--- src/rtl/bitonic_pkg.sv ---
// Shared helpers for the bitonic sorting network: layer enumeration and key type.
// Layers are numbered in the order the data passes through them.
package bitonic_pkg;

    localparam int KEY_WIDTH = 8;
    typedef logic [KEY_WIDTH-1:0] key_t;

    function automatic int clog2(input int n);
        int r;
        r = 0;
        for (int v = n - 1; v > 0; v = v >> 1) begin
            r = r + 1;
        end
        return r;
    endfunction

    function automatic int num_layers(input int n);
        int s;
        s = clog2(n);
        return (s * (s + 1)) / 2;
    endfunction

    // Flat layer index -> merge size k (k = 2, 4, ..., N).
    function automatic int layer_k(input int idx);
        int cnt;
        int res;
        cnt = 0;
        res = 2;
        for (int s = 1; s <= 16; s++) begin
            for (int t = s; t >= 1; t--) begin
                if (cnt == idx) begin
                    res = 1 << s;
                end
                cnt = cnt + 1;
            end
        end
        return res;
    endfunction

    // Flat layer index -> partner distance j (k/2 down to 1).
    function automatic int layer_j(input int idx);
        int cnt;
        int res;
        cnt = 0;
        res = 1;
        for (int s = 1; s <= 16; s++) begin
            for (int t = s; t >= 1; t--) begin
                if (cnt == idx) begin
                    res = 1 << (t - 1);
                end
                cnt = cnt + 1;
            end
        end
        return res;
    endfunction

endpackage

--- src/rtl/bitonic_cas.sv ---
// Combinational compare-exchange node. With up=1 out_a takes the smaller key,
// otherwise the larger; equal keys pass straight through.
module bitonic_cas #(
    parameter int DATA_WIDTH = 8
) (
    input  logic [DATA_WIDTH-1:0] a,
    input  logic [DATA_WIDTH-1:0] b,
    input  logic                  up,
    output logic [DATA_WIDTH-1:0] out_a,
    output logic [DATA_WIDTH-1:0] out_b
);

    logic swap;

    assign swap  = up ? (a > b) : (a < b);
    assign out_a = swap ? b : a;
    assign out_b = swap ? a : b;

endmodule

--- src/rtl/bitonic_sort_pipe.sv ---
// Fully pipelined bitonic sorter: one register stage per network layer, all
// stages advancing together under a single global enable.
module bitonic_sort_pipe
    import bitonic_pkg::*;
#(
    parameter int DATA_WIDTH = 8,
    parameter int NUM_ELEMS  = 8,
    parameter int CNT_WIDTH  = 16
) (
    input  logic                            clk,
    input  logic                            reset,
    input  logic                            in_valid,
    output logic                            in_ready,
    input  logic                            descending,
    input  logic [NUM_ELEMS*DATA_WIDTH-1:0] data_in,
    output logic                            out_valid,
    input  logic                            out_ready,
    output logic [NUM_ELEMS*DATA_WIDTH-1:0] data_out,
    output logic                            busy,
    output logic [CNT_WIDTH-1:0]            sort_count
);

    localparam int L = num_layers(NUM_ELEMS);

    logic [DATA_WIDTH-1:0] key_reg [L][NUM_ELEMS];
    logic [L-1:0]          valid_reg;
    logic [L-1:0]          desc_reg;
    logic [CNT_WIDTH-1:0]  count_reg;

    logic [DATA_WIDTH-1:0] lay_in  [L][NUM_ELEMS];
    logic [DATA_WIDTH-1:0] lay_out [L][NUM_ELEMS];
    logic [L-1:0]          lay_valid;
    logic [L-1:0]          lay_desc;
    logic                  advance;

    assign out_valid = valid_reg[L-1];
    assign advance   = !out_valid || out_ready;
    assign in_ready  = advance;
    assign busy      = |valid_reg;
    assign sort_count = count_reg;

    generate
        for (genvar gi = 0; gi < L; gi++) begin : g_layer
            localparam int K = layer_k(gi);
            localparam int J = layer_j(gi);

            if (gi == 0) begin : g_first
                assign lay_valid[gi] = in_valid;
                assign lay_desc[gi]  = descending;
                for (genvar ge = 0; ge < NUM_ELEMS; ge++) begin : g_elem
                    assign lay_in[gi][ge] = data_in[ge*DATA_WIDTH +: DATA_WIDTH];
                end
            end else begin : g_rest
                assign lay_valid[gi] = valid_reg[gi-1];
                assign lay_desc[gi]  = desc_reg[gi-1];
                for (genvar ge = 0; ge < NUM_ELEMS; ge++) begin : g_elem
                    assign lay_in[gi][ge] = key_reg[gi-1][ge];
                end
            end

            // Pair q enumerates the indices i with (i & j) == 0 in increasing order.
            for (genvar gj = 0; gj < NUM_ELEMS / 2; gj++) begin : g_pair
                localparam int   I   = (gj / J) * 2 * J + (gj % J);
                localparam int   P   = I + J;
                localparam logic ASC = ((I & K) == 0);

                bitonic_cas #(
                    .DATA_WIDTH(DATA_WIDTH)
                ) u_cas (
                    .a    (lay_in[gi][I]),
                    .b    (lay_in[gi][P]),
                    .up   (ASC ^ lay_desc[gi]),
                    .out_a(lay_out[gi][I]),
                    .out_b(lay_out[gi][P])
                );
            end
        end

        for (genvar ge = 0; ge < NUM_ELEMS; ge++) begin : g_out
            assign data_out[ge*DATA_WIDTH +: DATA_WIDTH] =
                out_valid ? key_reg[L-1][ge] : '0;
        end
    endgenerate

    always_ff @(posedge clk or negedge reset) begin
        if (!reset) begin
            valid_reg <= '0;
            desc_reg  <= '0;
            key_reg   <= '{default: '0};
        end else if (advance) begin
            valid_reg <= lay_valid;
            desc_reg  <= lay_desc;
            key_reg   <= lay_out;
        end
    end

    always_ff @(posedge clk or negedge reset) begin
        if (!reset) begin
            count_reg <= '0;
        end else if (out_valid && out_ready && (count_reg != '1)) begin
            count_reg <= count_reg + 1'b1;
        end
    end

endmodule

--- config.mk ---
export PLATFORM = asap7
export DESIGN_NAME = bitonic_sort_pipe
export DESIGN_NICKNAME = d
export VERILOG_FILES = /design/src/rtl/bitonic_pkg.sv /design/src/rtl/bitonic_cas.sv /design/src/rtl/bitonic_sort_pipe.sv
export SDC_FILE = /design/constraint.sdc
export NUM_CORES = 1
export LEC_CHECK = 0
export BUFFER_PORTS_ARGS = -buffer_cell BUFx3_ASAP7_75t_R
export CORE_UTILIZATION = 55
export CORNER = TC
export DETAILED_ROUTE_END_ITERATION = 8
export PLACE_DENSITY = 0.78
export SETUP_SLACK_MARGIN = 2.0
export SYNTH_ARGS = -nofsm -noshare
export SYNTH_HDL_FRONTEND = slang
export SYNTH_SLANG_ARGS = --single-unit
export TNS_END_PERCENT = 30
--- constraint.sdc ---
# times in ps, capacitances in fF
create_clock -name clk -period 370 [get_ports clk]
set_input_delay 18.5 -clock clk [delete_from_list [all_inputs] [get_ports clk]]
set_output_delay 18.5 -clock clk [all_outputs]
set_load 0.5 [all_outputs]
After elaboration in Yosys (flattened, before gate mapping)
Cells that the tools add are included.
{"block": "op_classes", "shift": 0, "magnitude_cmp": 48, "n_reduce_logical": 5, "mul": 0, "div": 0, "n_eq_ne": 1, "muxes": 80, "add_sub_neg": 1, "n_bitwise": 0}
{"operator": "$mux W8", "n": 56}
{"operator": "$gt A8 B8 Y1", "n": 24}
{"operator": "$lt A8 B8 Y1", "n": 24}
{"operator": "$mux W1", "n": 24}
{"operator": "$add A16 B1 Y16 const B", "n": 1}
{"operator": "$ne A16 B16 Y1 const B", "n": 1}
{"operator": "$reduce_or A6 Y1", "n": 1}
{"operator": "$logic_and A1 B1 Y1", "n": 2}
{"operator": "$logic_not A1 Y1", "n": 1}
{"operator": "$logic_or A1 B1 Y1", "n": 1}
{"block": "word_totals", "mem_bits_ro": 0, "ram_bits": 0, "reg_bits": 411, "latch_bits": 0, "output_inout_bits": 83, "inputBits": 69, "memories": 0}

Longest topological paths before layout
Gate-level depths: netlist of the first run.
{"block": "logic_depth", "ltp_word": 3, "ltp_mapped": 9, "ltp_nobuf": 7}

Modules after synthesis
A second synthesis of the first run with hierarchy kept.
{"block": "unflattened", "cells_unflattened": 5058, "hier_area_um2": 615.203}
{"mod": "bitonic_cas", "cells_per_inst": 138, "area_per_inst_um2": 14.901, "instances": 24}
{"mod": "bitonic_sort_pipe", "cells_per_inst": 1746, "area_per_inst_um2": 257.585, "instances": 1}

Worst setup path before layout of the first run
OpenSTA, ideal clock, no wires.
{"block": "synth_path", "kind": "reg-to-reg", "startpoint": "register count_reg[1], in the netlist sort_count[1]", "endpoint": "register count_reg[3], in the netlist sort_count[3]", "arrival_ps": 345.2, "required_time_ps": 345.8, "path_stages_with_launch": 9, "setup_ps": 24.2, "path_slack_ps": 0.6, "synth_period_minus_slack_ps": 369.4, "path_cell_list": "DFFASRHQNx1 > OR4x1 > OR5x1 > OR5x1 > NAND3x1 > BUFx6f > OR3x2 > OR2x2 > XNOR2x1"}
{"block": "synth_between", "elab_chain_len": 2}
{"element": "from (decl)", "line_no": "bitonic_sort_pipe.sv:28", "text": "logic [CNT_WIDTH-1:0] count_reg;"}
{"element": "from (signal assigned)", "line_no": "bitonic_sort_pipe.sv:101", "text": "count_reg <= count_reg + 1'b1;"}
{"element": "branches (longest 2 deep; another with $add A16 B1 Y16)"}
Parallel ways; which one is timed is not known.
A chain may end at the register's enable or synchronous reset.

Worst setup path after layout of the first run
{"block": "layout_path", "startpoint": "register valid_reg[5]", "endpoint": "register key_reg[205] in the netlist's numbering"}
{"block": "layout_between", "elab_chain_len": 2}
{"element": "from (decl)", "line_no": "bitonic_sort_pipe.sv:26", "text": "logic [L-1:0] valid_reg;"}
{"element": "from (signal assigned)", "line_no": "bitonic_sort_pipe.sv:91", "text": "valid_reg <= lay_valid;"}
{"element": "$logic_not A1 Y1", "line_no": "bitonic_sort_pipe.sv:37", "text": "assign advance = !out_valid || out_ready;"}
{"element": "$logic_or A1 B1 Y1", "line_no": "bitonic_sort_pipe.sv:37"}
{"element": "to (signal assigned)", "line_no": "bitonic_sort_pipe.sv:93", "text": "key_reg <= lay_out;"}
{"element": "to (decl)", "line_no": "bitonic_sort_pipe.sv:25", "text": "logic [DATA_WIDTH-1:0] key_reg [L][NUM_ELEMS];"}
No other way between the ends.

==> metrics, run 1 <==
status=complete, but fails checks; failing checks=setup timing; final instance area=472 sq um; P_leak=312 nW; total power=9.54 mW; Largest register FFs=between 300 and 400; Worst Hold Slack=2.80 ps; Yosys reg bits=411; yosys warns=1; vias in the first global route=28100; syn avg cell area=0.141 sq um; Cell Rows=slightly below 100; Final Core Density=0.656; crit-path cells=NOR2x1 > BUFx24 > NOR3x2 > AOI221x1; Setup crit end kind=flop; Die Y=28.9 microns; crit-path max cell delay=93 ps; Max Fclk=2590 MHz; Detailed Place HPWL=slightly below 7000 microns; Cell Area, Synth=399 sq um; Core ar.=approximately 720 sq um; RSZ-0062 raised after global routing=true; Setup violations, final=98; CTS sink count=411; pwr dens=20200 nW/um^2; VDD IR max=10800 uV; Final GP Congestion=about 0.63; CTS root buf=BUFx8; Hold Fails Final Rpt=0; worst-margin pin slew=about 280 ps; CP startpoint kind=flop; DP Area=443 sq um; Layout area overhead=18.1%; worst path required time=434 ps; Total GRT Usage=0.130; Pre-antenna DRT Iters=5; most frequent cells in the layout=NAND2x1, DFFASRHQNx1, TIEHIx1; Total Nets Final=3748; CTS clk-pin slew, worst paths=19 ps; Clock Skew=12.6 ps; Slowest-stage cell, CP=NOR3x2; worst setup margin=-16.3 ps; worst setup path start=valid_reg[5]; DR iter-0 viols=988; later-pin clock latency in the skew report=98 ps; Critical R2R Capture=key_reg[205]; most common cell after layout, fill and taps aside=NAND2x1; Arr. time, crit path=450 ps; Synth cell types=39; kind of critical path=reg -> reg; fraction of layout cells with a size suffix above 1=0.345; IO Port Bufs=151; DR DRC count=0; routed vias=roughly 31000; largest net degree at the start of global routing=126; Routed Wire Length=between 9000 and 10000 microns; total gr overflow=0; r2r startpoint=valid_reg[5]; Detail Route Antenna Nets=0; clock tree buffer depth=3; max-cap violations=0; Final min period=slightly below 400 ps; CTS tree=built; FILL cells=3335; cts bufs inserted=23; Register-to-Register Setup Slack=-16 ps; Max Slew Vio Count=0; depth of the CTS H-tree=1; Gate Count Post-Synth=2826; period utilisation layout=1.04; R2R cell count=4; global-route wire length before repair=14500 microns; worst hold path type=in -> async; WL/cell=2.34 microns; Max FO, Critical Path=125; setup TNS=-526 ps; Die X=28.9 microns; Ant. Diodes=0; initial core utilization=0.556; slew margin rel.=0.137; Boundary Pins=between 150 and 200; drt via density=7.85; die area=838 sq um; register area share after synthesis=0.390
-- cell families (layout without fill, tap and decap cells) --
kind of cell | count (synthesis) | count (layout) | synth area share
buffers and inverters | 484 | 940 | 0.0681
adder cells (fa/ha/maj) | 20 | 20 | 0.00657
flip-flops | 411 | 411 | 0.390
AND/OR/NAND/NOR | 1027 | 1027 | 0.234
XOR/XNOR | 103 | 103 | 0.0414
AO/OA/AOI/OAI | 780 | 780 | 0.259
other | 1 | 411 | 0.000110
-- power by group --
part           switching (mW)  internal, mW  leakage [nW]
registers               0.670          2.24          76.4
logic                    2.85          2.86           222
clock network           0.450         0.474          13.4
-- critical path: cells and delay by family, from the launching register on --
family	cells	cell delay, ps
DFF	1	72
and+or+nand+nor	2	128
buffers and inverters	1	48
AOI/OAI and AO/OA	1	31
-- cells in the mapped netlist, drive strengths merged --
library cell / number / area (sq um)
OA211: 344 / 40.1
AND5: 2 / 0.233
BUF: 192 / 14.4
OA21: 13 / 1.33
AOI221: 68 / 13.9
AO211: 3 / 0.700
AND4: 4 / 0.408
OR3: 205 / 17.9
NOR2: 107 / 9.36
XOR2: 43 / 6.90
AND2: 98 / 8.57
OR5: 7 / 0.816
NOR3: 22 / 4.05
OA22: 11 / 1.60
OR2: 11 / 0.962
OR4: 18 / 1.84
AOI211: 5 / 0.875
OAI21: 13 / 1.52
OA31: 5 / 1.09
DFFASRHQN: 411 / 156
NAND2: 450 / 39.4
AOI22: 46 / 6.71
AO21: 40 / 3.50
NAND3: 14 / 2.25
AO221: 144 / 21.0
INV: 292 / 12.8
AO22: 57 / 7.48
XNOR2: 60 / 9.64
OAI22: 4 / 0.583
MAJ: 20 / 2.62
AND3: 89 / 7.79
TIEHI: 1 / 0.0437
AOI21: 27 / 3.15
-- routing by layer --
| layer | global-route usage | vias to the layer above | routed length (microns) |
|---|---|---|---|
| M1 | - | 11400 | - |
| M2 | 0.282 | 16900 | 2900 |
| M3 | 0.295 | 2339 | 4980 |
| M4 | 0.0189 | 273 | 947 |
| M5 | 0.0355 | 0 | 400 |
| M6 | 0 | 0 | 0 |
| M7 | 0 | - | 0 |
-- worst max path at each step --
stage                                to  slack, ps
after global routing       key_reg[205]         -7
after CTS                  key_reg[238]        0.1
after floorplan           sort_count[3]          2
after detailed placement   key_reg[254]         -2
final                      key_reg[205]        -16
after global placement     key_reg[254]          4
-- area by class of cell --
class	instances	area, sq um	area share
multi-input cells	1930	217	0.461
inverters	292	12.8	0.0272
clock buffers	31	8.25	0.0175
tie cells	411	18.0	0.0381
well taps	248	7.23	0.0153
flip-flops and latches	411	156	0.330
clock inverters	7	0.554	0.00117
repair buffers	610	51.8	0.110
-- repair_timing --
item                                    4_1_cts  5_1_grt
gates resized for setup                       2       17
setup buffers                                 0        6
endpoints found under the setup margin       20      205
hold endpoints to repair                    490        0
hold buffers                                244        0
pin swaps                                     0        5
-- stage by stage --
step                setup WS (ps)  instances
floorplan                    1.77       3236
global placement             4.05       3652
detailed placement          -1.88       3652
CTS                         0.101       3934
global route                -7.22       3940
finish                      -16.3       3940
(Power assumes the default switching activity.)
==> run 2: changes to the inputs <==
--- a/config.mk
+++ b/config.mk
@@ -6,10 +6,12 @@
 export NUM_CORES = 1
 export LEC_CHECK = 0
 export BUFFER_PORTS_ARGS = -buffer_cell BUFx3_ASAP7_75t_R
-export CORE_UTILIZATION = 55
+export CELL_PAD_IN_SITES_DETAIL_PLACEMENT = 1
+export CELL_PAD_IN_SITES_GLOBAL_PLACEMENT = 2
+export CORE_UTILIZATION = 39
 export CORNER = TC
 export DETAILED_ROUTE_END_ITERATION = 8
-export PLACE_DENSITY = 0.78
+export PLACE_DENSITY_LB_ADDON = 0.1
 export SETUP_SLACK_MARGIN = 2.0
 export SYNTH_ARGS = -nofsm -noshare
 export SYNTH_HDL_FRONTEND = slang
==> run 2 against run 1 <==
The flow now finishes without violations. Largest power group unchanged. Wire length rose by 16%. Power rose by 2.5%. Clock skew rose by 1.2 ps. Via count fell by 1.5%. Cell area rose by 1.5%. Clock power rose by 10%.
==> metrics, run 2 (same netlist as run 1, synthesis figures left out) <==
status=finished, final reports clean; Detailed Place HPWL=8290 microns; M2 WL=3960 microns; RSZ-0062 raised after global routing=true; die area=between 1000 and 1500 sq um; fraction of layout cells with a size suffix above 1=0.355; pwr dens=20400 nW/um^2; worst-margin pin slew=209 ps; depth of the CTS H-tree=1; area of the multi-input gates=217 sq um; DR DRC count=0; setup TNS=0 ps; Max Fclk=2710 MHz; Layout area overhead=19.9%; Crit path max-delay family=compound AO/OA/AOI/OAI gates; later-pin clock latency in the skew report=~100 ps; Final min period=368 ps; Max FO, Critical Path=17; period utilisation layout=0.996; Setup crit end kind=flop; sum of buffers and inverters on the critical path=1; Final Core Density=0.470; total power=between 9 and 10 mW; Ant. Diodes=0; Detail Route Antenna Nets=0; Worst Hold Slack=4.66 ps; VDD IR max=9760 uV; CP startpoint kind=flop; initial core utilization=0.392; CTS sink count=411; Total GRT Usage=0.109; Arr. time, crit path=around 450 ps; total gr overflow=0; most common cell after layout, fill and taps aside=NAND2x1; kind of critical path=reg -> reg; max-cap violations=0; WL M4=515 microns; WL/cell=2.64 microns; Reg area=156 sq um; largest net degree at the start of global routing=66; worst hold path type=in -> async; crit-path max cell delay=between 80 and 90 ps; Boundary Pins=between 150 and 200; Die Y=34.0 microns; Core ar.=1020 sq um; Max Slew Vio Count=0; DP Area=448 sq um; Pre-antenna DRT Iters=4; final instance area=479 sq um; drt via density=7.54; P_leak=approximately 320 nW; worst path required time=approximately 450 ps; CTS root buf=BUFx8; vias in the first global route=approximately 29000; FILL cells=6650; most frequent cells in the layout=NAND2x1, DFFASRHQNx1, TIEHIx1; Clock Skew=13.8 ps; slew margin rel.=0.348; CTS clk-pin slew, worst paths=17 ps; global-route wire length before repair=16300 microns; IO Port Bufs=roughly 150; Largest register FFs=384; Slowest-stage cell, CP=DFFASRHQNx1; Die X=34.0 microns; Setup violations, final=0; Routed Wire Length=between 10000 and 15000 microns; clock tree buffer depth=3; M3 wire len=just under 6000 microns; cts bufs inserted=25; CTS tree=built; r2r startpoint=key_reg[245]; crit-path cells=INVx1 > AO21x1 > OR2x2 > OR5x1 > OA211x2 > NOR3x2 > AOI221x1; Cell Rows=118; worst setup path start=key_reg[245]; DR iter-0 viols=834; routed vias=30500; Total Nets Final=3799; Hold Fails Final Rpt=0; Final GP Congestion=0.627
[run 2: cell count changes in the layout (fill, tap and decap cells not counted), moves of 2 or more]
cell,change
BUFx3,+30
NOR2x1,-2
NOR3x2,-2
BUFx2,+13
BUFx8,+5
NOR3x1,+2
NOR2x2,+2
BUFx6f,+5
BUFx16f,+3
INVx3,-2
[run 2: power breakdown]
part           leakage (nW)  internal (mW)  switching [mW]
combinational           229           2.92            2.93
clock                  15.4          0.550           0.473
sequential             76.4           2.24           0.664
total                   321           5.71            4.07
[run 2: cell type report]
cell class,instances,area share
Clock buffer,38,0.0203
Clock inverter,5,0.000853
Inverter,292,0.0268
Multi-Input combinational cell,1930,0.454
Sequential cell,411,0.325
Tap cell,296,0.0180
Tie cell,411,0.0376
Timing Repair Buffer,659,0.118
[run 2: final timing paths]
check | end | slack [ps] | depth (start not counted)
max in group asynchronous | key_reg[133] | 225 | 7
worst max register to register | key_reg[180] | 2 | 7
worst max-delay path | key_reg[180] | 2 | 7
min in group clk | key_reg[380] | 11 | 6
worst min-delay path | key_reg[298] | 5 | 5
worst min register to register | valid_reg[4] | 60 | 1
[run 2: worst register-to-register path, stage delays in order (launching register included)]
cell         delay (ps)
DFFASRHQNx1          87
INVx1                27
AO21x1               25
OR2x2                25
OR5x1                36
OA211x2              61
NOR3x2               53
AOI221x1             39
[run 2: what timing repair did]
item	4_1_cts	5_1_grt
setup buffers	0	3
endpoints found under the setup margin	94	147
pin swaps	10	11
hold buffers	256	1
endpoints found under the hold margin	319	1
cloned	0	1
[run 2: layer usage]
layer	GRT usage	vias to the layer above	part of all wire
M7	0.00130	-	0.0014
M6	0	2	0
M5	0.0197	2	0.026
M4	0.0144	145	0.048
M3	0.255	1092	0.55
M2	0.233	17700	0.37
M1	-	11500	-
[run 2: metrics by stage]
step | setup slack (ps) | cells
final | 1.52 | 4042
after global routing | -3.77 | 4042
after CTS | -3.20 | 4037
after detailed placement | 4.19 | 3738
after global placement | 10.7 | 3738
after floorplan | 1.77 | 3236
==> run 3: changes to the inputs <==
--- a/config.mk
+++ b/config.mk
@@ -11,6 +11,7 @@
 export CORE_UTILIZATION = 39
 export CORNER = TC
 export DETAILED_ROUTE_END_ITERATION = 8
+export GPL_TIMING_DRIVEN = 0
 export PLACE_DENSITY_LB_ADDON = 0.1
 export SETUP_SLACK_MARGIN = 2.0
 export SYNTH_ARGS = -nofsm -noshare
==> run 3 against run 2 <==
Sequential cell count did not move. Count of clock-buffer cells in the layout did not move. Global-route usage rose by 1.6 points. Combinational power rose by 5.6%. Via count rose by 3.7%. Clock power rose by 8%. Critical path type unchanged.
==> metrics, run 3 (same netlist as run 1, synthesis figures left out) <==
status=finished, final reports clean; FILL cells=between 6000 and 7000; WL/cell=just under 3 microns; Ant. Diodes=0; Setup crit end kind=flop; depth of the CTS H-tree=1; Pre-antenna DRT Iters=4; VDD IR max=roughly 7500 uV; DR DRC count=0; Total GRT Usage=0.125; worst setup path start=key_reg[150]; cts bufs inserted=27; Layout area overhead=22.8%; Sequential Power Share=0.293; CTS clk-pin slew, worst paths=17 ps; largest net degree at the start of global routing=118; Max FO, Critical Path=6; P_leak=334 nW; Final min period=366 ps; Sw Share=0.420; net switching power=4.33 mW; worst path required time=approximately 440 ps; Detailed Place HPWL=9020 microns; Max Fclk=2730 MHz; Clock power frac=0.107; most common cell after layout, fill and taps aside=NAND2x1; Boundary Pins=approximately 150; total power=slightly above 10 mW; CTS tree=built; Final Core Density=0.482; DR iter-0 viols=762; Setup violations, final=0; Register-to-Register Setup Slack=slightly below 4 ps; Max Slew Vio Count=0; worst hold start=data_in[4]; worst-margin pin slew=288 ps; kind of critical path=reg -> reg; Largest register FFs=384; worst hold path type=in -> reg; combinational power share=0.600; routed vias=31600; Arr. time, crit path=441 ps; Die X=approximately 34 microns; r2r startpoint=key_reg[150]; drt via density=7.59; Detail Route Antenna Nets=0; initial core utilization=0.392; global-route wire length before repair=18000 microns; vias in the first global route=29700; Final GP Congestion=0.596; most frequent cells in the layout=NAND2x1, DFFASRHQNx1, TIEHIx1; fraction of layout cells with a size suffix above 1=0.379; CP startpoint kind=flop; IO Port Bufs=151; total gr overflow=0; Clock Skew=12.5 ps; slew margin rel.=0.0992; Die Y=34.0 microns; die area=1160 sq um; Core ar.=1020 sq um; Total Nets Final=a little under 4000; Cell Rows=~120; Routed Wire Length=12400 microns; clock tree buffer depth=3; period utilisation layout=0.989; CTS sink count=approximately 400; Worst Hold Slack=slightly below 7 ps; Hold Fails Final Rpt=0; DP Area=441 sq um; later-pin clock latency in the skew report=106 ps; max-cap violations=0; CTS root buf=BUFx8; P_int=5.99 mW; final instance area=490 sq um; RSZ-0062 raised after global routing=true; setup TNS=0 ps; pwr dens=21000 nW/um^2
-- run 3: cell count changes in the layout (fill, tap and decap cells not counted), sizes merged --
cell | before | now
BUF | 697 | 811
INV | 297 | 304
-- run 3: path summary, 6_finish.rpt --
path	to	cells past startpoint
min in group asynchronous	key_reg[180]	6
max in group asynchronous	key_reg[238]	7
setup / recovery	key_reg[64]	8
setup reg to reg	key_reg[64]	8
hold / removal	key_reg[372]	6
hold reg to reg	valid_reg[5]	1
-- run 3: power groups by stage --
| stage | clock (mW) | combinational, mW | sequential, mW |
|---|---|---|---|
| after detailed placement | 0 | 5.28 | 3.19 |
| after global routing | 1.15 | 6.46 | 3.06 |
| after global placement | 0 | 5.20 | 3.20 |
| after CTS | 1.11 | 5.90 | 3.05 |
| after floorplan | 0 | 4.45 | 2.92 |
| final | 1.10 | 6.19 | 3.03 |
-- run 3: cell type report --
| class | count | area (sq um) | area share |
|---|---|---|---|
| buffer | 180 | 15.9 | 0.0325 |
| clock buffer | 38 | 10.1 | 0.0207 |
| clock inverter | 12 | 1.08 | 0.00220 |
| inverter | 292 | 12.8 | 0.0262 |
| multi-input combinational | 1930 | 218 | 0.445 |
| sequential | 411 | 156 | 0.318 |
| tap | 296 | 8.63 | 0.0176 |
| tie | 411 | 18.0 | 0.0367 |
| timing repair buffer | 593 | 49.7 | 0.101 |
-- run 3: what timing repair did --
item | in CTS | in global routing
setup buffers | 100 | 66
gates cloned | 2 | 3
hold buffers | 268 | 0
pin swaps | 9 | 15
endpoints found under the hold margin | 257 | 0
setup endpoints to repair | 428 | 195
-- run 3: critical path, cell delays in order (launching register included) --
cell and delay, ps:
DFFASRHQNx1 78, XOR2x2 39, AO211x2 24, OR2x2 25
OR5x1 38, OA211x2 53, BUFx3 29, OA211x2 32
AOI221x1 15
-- run 3: stage by stage --
| stage | setup WS [ps] | cells |
|---|---|---|
| after detailed placement | -56.5 | 3686 |
| after floorplan | 1.77 | 3236 |
| after CTS | -2.64 | 4098 |
| after global placement | -199 | 3683 |
| after global routing | -1.18 | 4163 |
| final | 3.90 | 4163 |
-- run 3: layer usage --
| metal | GRT usage | vias to the layer above | wire length [microns] |
|---|---|---|---|
| M7 | 0 | - | 0 |
| M4 | 0.0193 | 211 | 682 |
| M3 | 0.297 | 1345 | 6880 |
| M2 | 0.254 | 18300 | 4330 |
| M1 | - | 11700 | - |
| M6 | 0 | 0 | 0 |
| M5 | 0.0314 | 0 | 471 |
